[src/rtl/add_sub_pipe.sv]
`default_nettype none
// +------------------------------------------------------------------------+
// | Module   : add_sub_pipe                                                |
// | Brief    : Pipelined two's-complement adder/subtractor, SLICE bits of  |
// |            carry chain per stage, valid/ready, saturation and flags.   |
// | Revision : 1.0                                                         |
// +------------------------------------------------------------------------+
module add_sub_pipe #(
    parameter int WIDTH = 16,
    parameter int SLICE = 4
) (
    input  logic             clk,
    input  logic             rst_n,
    input  logic             in_valid,
    output logic             in_ready,
    input  logic [WIDTH-1:0] a,
    input  logic [WIDTH-1:0] b,
    input  logic             sub,
    input  logic             sat,
    output logic             out_valid,
    input  logic             out_ready,
    output logic [WIDTH-1:0] s,
    output logic             cout,
    output logic             ovf,
    output logic             zero
);

    localparam int c_L = WIDTH / SLICE;

    // Stage k holds an operation whose slices below k are already resolved.
    logic             r_v   [c_L];
    logic [WIDTH-1:0] r_a   [c_L];
    logic [WIDTH-1:0] r_b   [c_L];
    logic [WIDTH-1:0] r_sum [c_L];
    logic             r_c   [c_L];
    logic             r_sat [c_L];

    logic [SLICE:0]   w_slice [c_L];
    logic [WIDTH-1:0] w_sum   [c_L];
    logic             w_stall;
    logic [WIDTH-1:0] w_raw;
    logic             w_cout;
    logic             w_ovf;
    logic             w_a_msb;
    logic [WIDTH-1:0] w_s;

    assign w_stall  = out_valid && !out_ready;
    assign in_ready = !w_stall;

    always_comb begin
        for (int k = 0; k < c_L; k++) begin
            w_slice[k] = {1'b0, r_a[k][k*SLICE +: SLICE]}
                       + {1'b0, r_b[k][k*SLICE +: SLICE]}
                       + {{SLICE{1'b0}}, r_c[k]};
            w_sum[k] = r_sum[k];
            w_sum[k][k*SLICE +: SLICE] = w_slice[k][SLICE-1:0];
        end
    end

    assign w_raw   = w_sum[c_L-1];
    assign w_cout  = w_slice[c_L-1][SLICE];
    assign w_a_msb = r_a[c_L-1][WIDTH-1];
    assign w_ovf   = (w_a_msb == r_b[c_L-1][WIDTH-1]) && (w_raw[WIDTH-1] != w_a_msb);

    always_comb begin
        w_s = w_raw;
        if (r_sat[c_L-1] && w_ovf) begin
            w_s = w_a_msb ? {1'b1, {(WIDTH-1){1'b0}}} : {1'b0, {(WIDTH-1){1'b1}}};
        end
    end

    always_ff @(posedge clk or negedge rst_n) begin
        if (!rst_n) begin
            for (int k = 0; k < c_L; k++) begin
                r_v[k]   <= 1'b0;
                r_a[k]   <= '0;
                r_b[k]   <= '0;
                r_sum[k] <= '0;
                r_c[k]   <= 1'b0;
                r_sat[k] <= 1'b0;
            end
            out_valid <= 1'b0;
            s         <= '0;
            cout      <= 1'b0;
            ovf       <= 1'b0;
            zero      <= 1'b0;
        end else if (!w_stall) begin
            // Subtraction folds into the add as inverted B plus carry-in.
            r_v[0]   <= in_valid;
            r_a[0]   <= a;
            r_b[0]   <= b ^ {WIDTH{sub}};
            r_sum[0] <= '0;
            r_c[0]   <= sub;
            r_sat[0] <= sat;
            for (int k = 1; k < c_L; k++) begin
                r_v[k]   <= r_v[k-1];
                r_a[k]   <= r_a[k-1];
                r_b[k]   <= r_b[k-1];
                r_sum[k] <= w_sum[k-1];
                r_c[k]   <= w_slice[k-1][SLICE];
                r_sat[k] <= r_sat[k-1];
            end
            out_valid <= r_v[c_L-1];
            if (r_v[c_L-1]) begin
                s    <= w_s;
                cout <= w_cout;
                ovf  <= w_ovf;
                zero <= (w_s == '0);
            end
        end
    end

endmodule
`default_nettype wire
[config.mk]
export PLATFORM = ihp-sg13g2
export DESIGN_NAME = add_sub_pipe
export DESIGN_NICKNAME = d
export VERILOG_FILES = /design/src/rtl/add_sub_pipe.sv
export SDC_FILE = /design/constraint.sdc
export NUM_CORES = 1
export LEC_CHECK = 0
export ABC_AREA = 1
export BUFFER_PORTS_ARGS = -buffer_cell sg13g2_buf_2
export CAP_MARGIN = 20
export CORE_ASPECT_RATIO = 1.75
export CORE_MARGIN = 20
export CORE_UTILIZATION = 52
export DETAILED_ROUTE_END_ITERATION = 10
export PLACE_DENSITY_LB_ADDON = 0.1
export SLEW_MARGIN = 20
export SYNTH_ARGS = -nofsm -noshare
export SYNTH_HDL_FRONTEND = slang
export SYNTH_SLANG_ARGS = --single-unit
[constraint.sdc]
create_clock -name clk -period 1.1 [get_ports clk]
set_input_delay 0.11 -clock clk [delete_from_list [all_inputs] [get_ports clk]]
set_output_delay 0.11 -clock clk [all_outputs]
set_load 0.005 [all_outputs]
# Word-level counts from Yosys, hierarchy flattened
# Index checks and enable logic that the tools add are counted.
# word_totals
register_bits	184
latch_bits	0
ram_bits	0
romBits	0
output_inout_bits	21
n_memories	0
# op_classes
add_sub_neg	8
mul	0
n_div	0
order_cmp	0
eq_ne	2
n_shift	0
muxes	2
bitwise_logic	2
n_reduce_logical	7
# ops
cell	count
16-bit 2-to-1 mux	2
4-bit by 4-bit adder with 5-bit output	4
5-bit by 1-bit adder with 5-bit output	4
16-bit zero test	1
16-bit bitwise XOR	1
1-bit logical AND	3
1-bit zero test	2
2-bit AND reduction	1
1-bit == test	1
1-bit inequality test	1
1-bit inverter	1

# Depth between registers and ports, before layout
# Gate-level depths: netlist (run 1).
# depth
word_depth	7
ltp_mapped	15
mapped_depth_nobuf	14

# Worst setup path after synthesis (run 1)
# No wires, ideal clock.
# synth_path
path_kind	reg-to-reg
startpoint	reg r_a[12] (netlist name)
endpoint	reg zero
setup_ps	117
arrival_ps	1057
required_ps	983
path_slack_ps	-74
stages_incl_launch_ff	16
period_less_slack_ps	1174
cell_sequence	dfrbpq_1 > nor2_2 > o21ai_1 > nand2_2 > nand2_2 > nand2_2 > nand2_2 > nand2_2 > nand2_2 > nand2_2 > buf_8 > o21ai_1 > nand2_2 > nor2_2 > nand2_2 > nand2_2
# synth_between
elab_chain_len	7
# synth_rtl
element	line_no	text
start: declaration	32	logic [WIDTH-1:0] r_a [c_L];
start signal: indexed assignment	97	r_a[k] <= r_a[k-1];
4-bit by 4-bit adder with 5-bit output *	53	+ {1'b0, r_b[k][k*SLICE +: SLICE]}
5-bit by 1-bit adder with 5-bit output *	54	+ {{SLICE{1'b0}}, r_c[k]};
1-bit inequality test	63	assign w_ovf = (w_a_msb == r_b[c_L-1][WIDTH-1]) && (w_raw[WIDTH-1] != w_a_msb);
1-bit logical AND	63	
1-bit logical AND	67	if (r_sat[c_L-1] && w_ovf) begin
16-bit 2-to-1 mux *	67	
16-bit zero test *	108	zero <= (w_s == '0);
end signal: assignment	108	
end: declaration	25	output logic zero
# Every way passes the cells marked *; elsewhere a longest branch is shown, timed or not.
# A chain may end at the register's enable or synchronous reset.

# Worst setup path in the final report (run 1)
# Ends and elaborated chain as after synthesis.

==> results of run 1 <==
## routing by layer
layer | vias to the layer above | routed length (um) | GRT usage [%] | part of all wire (%)
Metal5 | - | 0 | 0 | 0
Metal4 | 0 | 238 | 0.05491 | 1.4
Metal1 | 2367 | - | - | -
Metal3 | 48 | 6324 | 9.592 | 38
Metal2 | 1753 | 9977 | 19.45 | 60
## registers in the layout, indices dropped and copies added (netlist names)
signal and cells:
r_a 40, r_b 40, r_sum 24, s 16
r_c 4, r_sat 4, r_v 4, cout 1
out_valid 1, ovf 1, zero 1
## synthesized netlist by cell type, drive strengths merged
cell	n
dfrbpq	136
nand2	75
inv	52
mux2	51
o21ai	48
a21oi	40
nor2	40
buf	27
xnor2	26
a22oi	18
xor2	16
nand3	3
nor2b	2
and2	1
nor3	1
nor4	1
or2	1
## metrics by stage
| stage | setup slack (ps) | instances | cell area (um2) |
|---|---|---|---|
| floorplan | -55.82 | 538 | 10690 |
| global placement | -112.7 | 673 | 11960 |
| detailed placement | -177.6 | 673 | 11960 |
| CTS | -190.3 | 776 | 14200 |
| global route | -343.1 | 777 | 14260 |
| finish | -226.6 | 777 | 14260 |
## critical path, stage by stage, from the launching register on
cell and delay, ps:
sg13g2_dfrbpq_2 190, sg13g2_nor2_2 40, sg13g2_o21ai_1 140, sg13g2_nand2_2 80, sg13g2_nand2_2 50, sg13g2_nand2_2 70
sg13g2_nand2_2 60, sg13g2_nand2_2 60, sg13g2_nand2_2 50, sg13g2_nand2_2 90, sg13g2_buf_1 100, sg13g2_o21ai_1 50
sg13g2_nand2_1 80, sg13g2_nor2_2 60, sg13g2_nand2_2 50, sg13g2_nand2_2 30
## power groups by stage
| stage | sequential (mW) | clock (mW) | combinational [mW] |
|---|---|---|---|
| floorplan | 10.2 | 0 | 3.19 |
| CTS | 10.4 | 6.09 | 5.15 |
| detailed placement | 10.4 | 0 | 4.86 |
| finish | 10.4 | 6.02 | 5.26 |
| global route | 10.6 | 6.32 | 5.85 |
| global placement | 10.4 | 0 | 4.70 |
## worst max path at each step
stage | from | endpoint | slack [ps]
after floorplan | r_a[12] | zero | -60
after global placement | r_a[12] | zero | -110
after detailed placement | r_a[12] | s[12] | -180
after CTS | r_a[12] | zero | -190
after global routing | r_a[12] | zero | -340
final | r_a[12] | zero | -230
## logic make-up (layout without fill, tap and decap cells)
group	count (synthesis)	after routing	share of synthesized area, %
flops	136	136	62.36
mux	51	51	8.661
xor+xnor	42	42	5.706
compound gates	106	106	9.351
buf+inv	79	318	4.857
simple gates	124	124	9.068
## layout make-up
| cell class | count | area (um2) |
|---|---|---|
| clock buffer | 49 | 1504 |
| clock inverter | 8 | 43.55 |
| fill | 877 | 5743 |
| inverter | 52 | 290.3 |
| multi-input combinational | 323 | 3534 |
| sequential | 136 | 6677 |
| timing repair buffer | 209 | 2212 |
## timing repair
action,CTS,global route
endpoints found under the setup margin,19,28
pin swaps,12,10
setup buffers,12,4
resized for setup,8,13
endpoints found under the hold margin,35,0
hold buffers,35,0
==> results.rst, run 1 <==
.. list-table::
   :header-rows: 1

   * - Metric
     - Value
   * - Post-route DRC
     - 0
   * - Clock transition at path regs
     - 30 ps
   * - Hold Worst Slack
     - 56.19 ps
   * - Switching part of the total power
     - 22.84%
   * - Chip Width
     - 148.4 um
   * - Source-to-sink clock delay at the later pin of the worst-skew pair
     - 370 ps
   * - R2r worst-path depth
     - 15
   * - Number of failing setup endpoints in the final timing report
     - 17
   * - Warnings, synthesis
     - 1
   * - Share of power burned in combinational logic
     - 24.3%
   * - Result of the run
     - complete, but fails checks
   * - CTS Buf Count
     - 49
   * - Syn avg cell area
     - 19.86 um2
   * - Most common cell after layout, fill and taps aside
     - sg13g2_dfrbpq_1
   * - Via count
     - 4168
   * - Wire length reported by the detailed router
     - 16.54 mm
   * - Routed wirelength normalized by instance count
     - 21.29 um
   * - Worst setup slack after layout
     - -226.6 ps
   * - Number of H-tree levels
     - 5
   * - Final hold vios
     - 0
   * - Kind of end point of the critical path
     - flip-flop
   * - Die outline height
     - 229.6 um
   * - Max Clock Skew
     - 10.46 ps
   * - Worst slew pin tran
     - 278.6 ps
   * - GRT Resource Usage Total
     - 6.964%
   * - Synthesis-to-layout area growth
     - 33.47%
   * - # clock sinks
     - 136
   * - Classification of the worst-slack hold path
     - primary input to async pin
   * - Antenna Violating Nets Remaining
     - 0
   * - Count of mapped cells out of synthesis
     - 538
   * - Congestion Overflow GR
     - 0
   * - R2R Path End
     - zero
   * - Ratio of final minimum period to clock period
     - 120.6%
   * - Clock network fraction of total power
     - 27.8%
   * - Cell area after synthesis
     - 10690 um2
   * - Via count of the first global-routing pass
     - 4432
   * - Critical Setup Path Class
     - flip-flop to flip-flop
   * - CP Launch Type
     - flip-flop
   * - Row count
     - 49
   * - Leak
     - 485.1 nW
   * - CP Max Fanout
     - 4
   * - Mean number of vias per cell
     - 5.364
   * - Synth area leaders
     - sg13g2_dfrbpq_1 62%, sg13g2_mux2_1 8.7%, sg13g2_nand2_1 4.4%, sg13g2_o21ai_1 4.1%, sg13g2_xnor2_1 3.5%
   * - Setup repair after global routing missed its margin
     - true
   * - Post-synth top area share
     - 62.36%
   * - Distinct cells, synth
     - 23
   * - Failing checks
     - fanout limit, setup timing
   * - Post-route setup TNS
     - -2814 ps
   * - Buffers added on ports
     - 58
   * - Area leader, netlist
     - sg13g2_dfrbpq_1
   * - First-pass GRT wire length
     - 27.14 mm
   * - RD Place Congestion
     - 0.5059
   * - Well-tap cell count
     - 0
   * - Part of the Yosys area used for sequential elements
     - 62.36%
   * - Initial antenna violation count
     - 0
   * - Total number of nets in the final design
     - 809
   * - Starting utilization of the core area
     - 53.41%
   * - Worst EP required
     - 1340 ps
   * - Net switching power
     - 4.948 mW
   * - CTS tree
     - built
   * - Floorplan die area
     - 34070 um2
   * - Sequential share of power
     - 47.9%
   * - Number of nets produced by synthesis
     - 576
   * - Clock root cell
     - sg13g2_buf_8
   * - Pin count of the biggest net entering global routing
     - 17
   * - I/O pin count
     - 59
   * - Fraction of layout instances using a drive strength above 1
     - 22.01%
   * - Register-to-register setup slack
     - -230 ps
   * - Number of max-fanout violations in the final report
     - 1
   * - Normalized max-slew margin
     - 88.89%
   * - Critical Path AT
     - 1570 ps
   * - Maximum clock frequency
     - 753.8 MHz
   * - Commonest cells after routing, fill and taps aside
     - 128 x sg13g2_dfrbpq_1, 84 x sg13g2_buf_1, 74 x sg13g2_buf_2
   * - Max-slew violations
     - 0
   * - Clock period minus worst slack
     - 1327 ps
   * - Int Pwr
     - 16.72 mW
   * - Worst IR drop on VDD
     - 70.82 mV
   * - Initial detailed-routing violation count
     - 160
   * - Count of antenna diodes in the layout
     - 0
   * - Launch instance of the worst register-to-register path
     - r_a[12]
   * - Flip-flop and latch count after synthesis
     - 136
   * - End-of-flow core utilization
     - 71.29%
   * - First-pass iteration count of the detailed router
     - 4
   * - Maximum clock insertion buffer count
     - 3
   * - Cell Pwr Density
     - 1519 nW/um2
   * - Area of the core
     - 20000 um2
   * - Final total power
     - 21.67 mW
   * - Post-DP HPWL
     - 12.21 mm
   * - Count of max-cap constraint violations
     - 0
(Power assumes the default switching activity.)
==> run 2, diff against run 1 <==
--- a/config.mk
+++ b/config.mk
@@ -10,7 +10,8 @@
 export CAP_MARGIN = 20
 export CORE_ASPECT_RATIO = 1.75
 export CORE_MARGIN = 20
-export CORE_UTILIZATION = 52
+export CORE_UTILIZATION = 50
+export CTS_BUF_LIST = sg13g2_buf_4
 export DETAILED_ROUTE_END_ITERATION = 10
 export PLACE_DENSITY_LB_ADDON = 0.1
 export SLEW_MARGIN = 20
==> run 2 against run 1 <==
Effect of this change: the run still ends with fanout limit, setup timing unresolved; clock-buffer cell count unchanged; critical endpoint unchanged; clock power decreased by 52%; clock skew about the same; register-to-register slack about the same; total power decreased by 15%; hold slack improved by 220 ps; core utilization decreased by 5.7 points; largest cell class unchanged; sequential share of layout area increased by 2.2 points; maximum frequency increased by 0.79%; global-route usage decreased by 0.32 points; non-clock buffer count increased by 16; die area increased by 3.1%.
==> results.rst, run 2 (synthesis results as in run 1) <==
.. list-table::
   :header-rows: 1

   * - Metric
     - Value
   * - Final hold vios
     - 0
   * - End-of-flow core utilization
     - 65.62%
   * - Classification of the worst-slack hold path
     - primary input to flip-flop
   * - Initial detailed-routing violation count
     - 154
   * - Metal2 routed wirelength after detailed routing
     - 9.873 mm
   * - Congestion Overflow GR
     - 0
   * - Largest registers
     - r_a x40, r_b x40, r_sum x24
   * - RD Place Congestion
     - 0.5051
   * - GR Util Metal2
     - 18.11%
   * - Layer with the highest usage after global routing
     - Metal2
   * - Peak per-stage delay on the critical path
     - 200 ps
   * - Total placed cells including tap cells
     - 677
   * - Post-route DRC
     - 0
   * - Setup repair after global routing missed its margin
     - true
   * - Critical Path AT
     - 1580 ps
   * - Crit path cell chain
     - nor2_2 > o21ai_1 > nand2_2 > nand2_2 > nand2_2 > nand2_2 > nand2_2 > nand2_2 > nand2_2 > buf_8 > nand3_1 > nand2_1 > nor2_2 > nand2_2 > nand2_2
   * - Chip Width
     - 150.5 um
   * - Wire length reported by the detailed router
     - 16.73 mm
   * - Clock root cell
     - sg13g2_buf_4
   * - Clock network fraction of total power
     - 15.5%
   * - Count of antenna diodes in the layout
     - 0
   * - First-pass iteration count of the detailed router
     - 4
   * - Mean number of vias per cell
     - 5.322
   * - # clock sinks
     - 136
   * - Pin count of the biggest net entering global routing
     - 17
   * - Total number of nets in the final design
     - 825
   * - R2r worst-path depth
     - 15
   * - Count of max-cap constraint violations
     - 0
   * - Max Clock Skew
     - 9.992 ps
   * - Number of H-tree levels
     - 5
   * - Synthesis-to-layout area growth
     - 27.59%
   * - Worst slew pin tran
     - 268.9 ps
   * - Ratio of final minimum period to clock period
     - 119.6%
   * - CP most frequent cell
     - sg13g2_nand2_2
   * - Routed wirelength normalized by instance count
     - 21.09 um
   * - DR WL Metal4
     - 402 um
   * - Sequential share of power
     - 56.1%
   * - Via count
     - 4220
   * - Number of max-fanout violations in the final report
     - 1
   * - Result of the run
     - complete, but fails checks
   * - Kind of end point of the critical path
     - flip-flop
   * - Via count of the first global-routing pass
     - 4334
   * - Maximum clock frequency
     - 759.8 MHz
   * - Leak
     - 539.6 nW
   * - CP Max Fanout
     - 8
   * - Area of the core
     - 20770 um2
   * - Normalized max-slew margin
     - 89.28%
   * - Buffers added on ports
     - 58
   * - CP Launch Type
     - flip-flop
   * - Failing checks
     - fanout limit, setup timing
   * - Well-tap cell count
     - 0
   * - I/O pin count
     - 59
   * - Cell Pwr Density
     - 1354 nW/um2
   * - Clock period minus worst slack
     - 1316 ps
   * - Maximum clock insertion buffer count
     - 3
   * - Metal3 Resource Use GR
     - 9.314%
   * - Starting utilization of the core area
     - 51.43%
   * - Hold path depth
     - 4
   * - Post-DP HPWL
     - 12.22 mm
   * - CTS Buf Count
     - 49
   * - Source-to-sink clock delay at the later pin of the worst-skew pair
     - 380 ps
   * - Clock transition at path regs
     - 40 ps
   * - Most common cell after layout, fill and taps aside
     - sg13g2_dfrbpq_1
   * - Final Non-Filler Cells
     - 793
   * - Switching part of the total power
     - 24.10%
   * - Antenna Violating Nets Remaining
     - 0
   * - Worst setup slack after layout
     - -216.1 ps
   * - Max-slew violations
     - 0
   * - Critical Setup Path Class
     - flip-flop to flip-flop
   * - GRT Resource Usage Total
     - 6.639%
   * - Net switching power
     - 4.448 mW
   * - Register-to-register setup slack
     - -220 ps
   * - Number of failing setup endpoints in the final timing report
     - 17
   * - Metal3 WL post-DR
     - 6.449 mm
   * - Worst EP required
     - 1360 ps
   * - Die outline height
     - 233.4 um
   * - Global routing Metal4 resource utilization
     - 0%
   * - Worst IR drop on VDD
     - 25.92 mV
   * - Share of power burned in combinational logic
     - 28.4%
   * - Initial antenna violation count
     - 0
   * - Row count
     - 50
   * - CTS tree
     - built
   * - Fraction of layout instances using a drive strength above 1
     - 21.56%
   * - Max stage delay cell, worst path
     - sg13g2_dfrbpq_2
   * - Int Pwr
     - 14.01 mW
   * - Commonest cells after routing, fill and taps aside
     - 128 x sg13g2_dfrbpq_1, 98 x sg13g2_buf_1, 75 x sg13g2_buf_2
   * - First-pass GRT wire length
     - 26.78 mm
   * - Floorplan die area
     - 35130 um2
[run 2: cell count changes in the layout (fill, tap and decap cells not counted), moves of 2 or more]
cell | before | now
sg13g2_buf_4 | 2 | 49
sg13g2_buf_8 | 47 | 14
sg13g2_buf_16 | 16 | 1
sg13g2_buf_1 | 84 | 98
sg13g2_dlygate4sd3_1 | 35 | 37
[run 2: per-layer routing]
layer / vias up / share of wire [%]
Metal2: 1772 / 59
Metal4: 0 / 2.4
Metal3: 55 / 39
Metal5: - / 0
Metal1: 2393 / -
[run 2: metrics by stage]
| stage | area [um2] | hold WS (ps) | setup slack [ps] | power [mW] | TNS [ps] |
|---|---|---|---|---|---|
| 6_report | 13630 | 272.9 | -216.1 | 18.46 | -2749 |
| 3_5_place_dp | 11980 | 282.8 | -247.5 | 15.21 | -6909 |
| 3_3_place_gp | 11960 | 279.5 | -97.57 | 15.02 | -702.2 |
| 2_1_floorplan | 10690 | 207.0 | -55.82 | 13.40 | -55.82 |
| 4_1_cts | 13440 | 9.616 | -170.8 | 18.42 | -1634 |
| 5_1_grt | 13630 | 245.2 | -338.8 | 19.53 | -5066 |
[run 2: final timing paths]
path                                start   endpoint
worst max-delay path              r_a[12]       zero
worst min-delay path                a[10]    r_a[58]
worst max register to register    r_a[12]       zero
worst min register to register  r_sum[19]  r_sum[19]
max in group asynchronous           rst_n     r_v[3]
min in group asynchronous           rst_n    r_b[38]
[run 2: worst max-delay path, delay by kind of cell (launching register included)]
family	cells	cell delay, ps
AND/OR/NAND/NOR	13	750
flip-flops	1	200
AO/OA/AOI/OAI	1	150
buffers and inverters	1	90
[run 2: timing repair]
item / 4_1_cts / 5_1_grt
resized for setup: 14 / 14
endpoints found under the hold margin: 34 / 3
pin swaps: 18 / 17
setup buffers: 12 / 14
hold buffers: 34 / 3
setup endpoints to repair: 70 / 29
[run 2: cell type report]
cell class                      instances  area [um2]
Timing Repair Buffer                  225        2371
Multi-Input combinational cell        323        3533
Clock buffer                           49       711.2
Clock inverter                          8       43.55
Sequential cell                       136        6677
Inverter                               52       297.6
Fill cell                            1027        7141
[run 2: power groups by stage]
stage	registers [mW]	clock network [mW]	logic (mW)
finish	10.3	2.87	5.25
global route	10.5	3.15	5.84
CTS	10.4	2.94	5.11
detailed placement	10.4	0	4.78
global placement	10.4	0	4.64
floorplan	10.2	0	3.19
==> run 3, diff against run 2 <==
--- a/config.mk
+++ b/config.mk
@@ -14,6 +14,7 @@
 export CTS_BUF_LIST = sg13g2_buf_4
 export DETAILED_ROUTE_END_ITERATION = 10
 export PLACE_DENSITY_LB_ADDON = 0.1
+export SETUP_SLACK_MARGIN = 0.02
 export SLEW_MARGIN = 20
 export SYNTH_ARGS = -nofsm -noshare
 export SYNTH_HDL_FRONTEND = slang
==> run 3 against run 2 <==
Effect of this change: the flow still finishes with violations (fanout limit, setup timing); sequential power about the same; routed wire length increased by 4.3%; global-route usage increased by 0.33 points; non-clock buffer count increased by 13; via count increased by 2.6%; total power increased by 2.3%; maximum frequency decreased by 0.50%; critical path type unchanged; critical endpoint unchanged.
==> results.rst, run 3 (synthesis results as in run 1) <==
.. list-table::
   :header-rows: 1

   * - Metric
     - Value
   * - RD Place Congestion
     - 0.5058
   * - Area used by multi-input combinational logic
     - 3549 um2
   * - Peak per-stage delay on the critical path
     - 200 ps
   * - CP most frequent cell
     - sg13g2_nand2_2
   * - Commonest cells after routing, fill and taps aside
     - 130 x sg13g2_dfrbpq_1, 100 x sg13g2_buf_1, 83 x sg13g2_buf_2
   * - # fillers
     - 992
   * - Maximum clock frequency
     - 756.0 MHz
   * - Number of H-tree levels
     - 5
   * - Source-to-sink clock delay at the later pin of the worst-skew pair
     - 380 ps
   * - Critical Path AT
     - 1580 ps
   * - Leak
     - 537.7 nW
   * - Area of placed instances
     - 11990 um2
   * - Post-DP HPWL
     - 12.13 mm
   * - Normalized max-slew margin
     - 90.13%
   * - Metal3 WL post-DR
     - 6.534 mm
   * - Mean number of vias per cell
     - 5.371
   * - Number of max-fanout violations in the final report
     - 1
   * - CTS tree
     - built
   * - Failing checks
     - fanout limit, setup timing
   * - CP Max Fanout
     - 3
   * - Setup Slack @ Placement
     - -157.2 ps
   * - Final hold vios
     - 0
   * - End point of the critical path
     - zero
   * - Result of the run
     - complete, but fails checks
   * - Post-route DRC
     - 0
   * - Count of antenna diodes in the layout
     - 0
   * - Chip Width
     - 150.5 um
   * - Clock period minus worst slack
     - 1323 ps
   * - Wire length reported by the detailed router
     - 17.45 mm
   * - Clock root cell
     - sg13g2_buf_4
   * - Pin count of the biggest net entering global routing
     - 17
   * - GRT Resource Usage Total
     - 6.968%
   * - Flip-flop and latch area
     - 6673 um2
   * - Critical Path Start
     - r_b[12]
   * - Most common cell after layout, fill and taps aside
     - sg13g2_dfrbpq_1
   * - Setup repair after global routing missed its margin
     - true
   * - Critical Setup Path Class
     - flip-flop to flip-flop
   * - Worst setup slack after layout
     - -222.8 ps
   * - Crit path cell chain
     - nor2_2 > o21ai_1 > nand2_2 > nand2_2 > buf_1 > buf_1 > buf_1 > buf_1 > xor2_1 > a21oi_2 > nand2_2 > nor2_2 > nand2_2 > nand2_2
   * - Max Clock Skew
     - 8.888 ps
   * - I/O pin count
     - 59
   * - Row count
     - 50
   * - Via count of the first global-routing pass
     - 4551
   * - Hold Worst Slack
     - 79.77 ps
   * - Ratio of final minimum period to clock period
     - 120.3%
   * - Register-to-register setup slack
     - -220 ps
   * - Fraction of layout instances using a drive strength above 1
     - 22.95%
   * - Synthesis-to-layout area growth
     - 29.27%
   * - Metal2 routed wirelength after detailed routing
     - 10.29 mm
   * - Routed wirelength normalized by instance count
     - 21.65 um
   * - End-of-flow core utilization
     - 66.49%
   * - Via count
     - 4329
   * - DR WL Metal4
     - 590 um
   * - CTS Buf Count
     - 49
   * - Final instance area
     - 13810 um2
   * - Clock transition at path regs
     - 40 ps
   * - Count of max-cap constraint violations
     - 0
   * - First-pass iteration count of the detailed router
     - 4
   * - Congestion Overflow GR
     - 0
   * - Hold path depth
     - 6
   * - Max-slew violations
     - 0
   * - R2R Path End
     - zero
   * - Max stage delay cell, worst path
     - sg13g2_dfrbpq_2
   * - Classification of the worst-slack hold path
     - primary input to flip-flop
   * - Total number of nets in the final design
     - 838
   * - Worst EP required
     - 1360 ps
   * - Number of failing setup endpoints in the final timing report
     - 19
   * - Well-tap cell count
     - 0
   * - Floorplan die area
     - 35130 um2
   * - CP Launch Type
     - flip-flop
   * - Launch instance of the worst register-to-register path
     - r_b[12]
   * - Largest registers
     - r_a x40, r_b x40, r_sum x24
   * - Worst slew pin tran
     - 247.4 ps
   * - Starting utilization of the core area
     - 51.43%
   * - Maximum clock insertion buffer count
     - 3
   * - Initial detailed-routing violation count
     - 156
   * - Cell Pwr Density
     - 1367 nW/um2
   * - Buffers added on ports
     - 58
   * - # clock sinks
     - 136
   * - Die outline height
     - 233.4 um
   * - Kind of end point of the critical path
     - flip-flop
   * - First-pass GRT wire length
     - 28.07 mm
   * - Initial antenna violation count
     - 0
   * - Area of the core
     - 20770 um2
   * - Antenna Violating Nets Remaining
     - 0
   * - Final total power
     - 18.88 mW
   * - Worst IR drop on VDD
     - 15.42 mV
   * - R2r worst-path depth
     - 14
## run 3: cell count changes in the layout (fill, tap and decap cells not counted), sizes merged
cell / before / now
buf: 237 / 252
dlygate4sd3: 37 / 35
## run 3: layer usage
layer   part of all wire, %  GRT usage [%]  up-vias
Metal4                  3.4         0.2822        5
Metal2                   59          18.71     1816
Metal3                   37          9.785       83
Metal5                 0.21              0        -
Metal1                    -              -     2425
## run 3: power by group
group | internal, mW | switching (mW)
Clock | 1.64 | 1.24
Combinational | 3.01 | 2.62
Sequential | 9.59 | 0.770
## run 3: what timing repair did
item / CTS / global route
hold buffers: 34 / 1
cloned: 0 / 0
setup buffers: 31 / 20
pin swaps: 12 / 22
setup endpoints to repair: 20 / 29
resized for setup: 13 / 23
hold endpoints to repair: 34 / 1
## run 3: layout make-up
class | count | share of cell area [%]
Sequential cell | 136 | 48.31
Clock buffer | 49 | 5.149
Inverter | 52 | 2.154
Timing Repair Buffer | 238 | 18.38
Clock inverter | 8 | 0.3153
Multi-Input combinational cell | 323 | 25.69
## run 3: critical path, delay by kind of cell, from the launching register on
family                 cells  cell delay (ps)
flip-flops                 1              200
buffers and inverters      4              260
AO/OA/AOI/OAI              2              250
XOR/XNOR                   1              110
AND/OR/NAND/NOR            7              380
## run 3: worst min-delay path by stage
stage	startpoint	end
after global routing	out_ready	r_sum[22]
final	out_ready	r_sum[22]
after floorplan	rst_n	cout
after global placement	r_b[55]	r_b[55]
after CTS	sub	r_c[3]
after detailed placement	r_b[63]	r_b[63]
## run 3: per-stage QoR
step,instances,setup TNS [ps]
after floorplan,538,-55.82
after global placement,676,-1226
after detailed placement,676,-2017
after CTS,797,-1636
after global routing,806,-5333
final,806,-3101
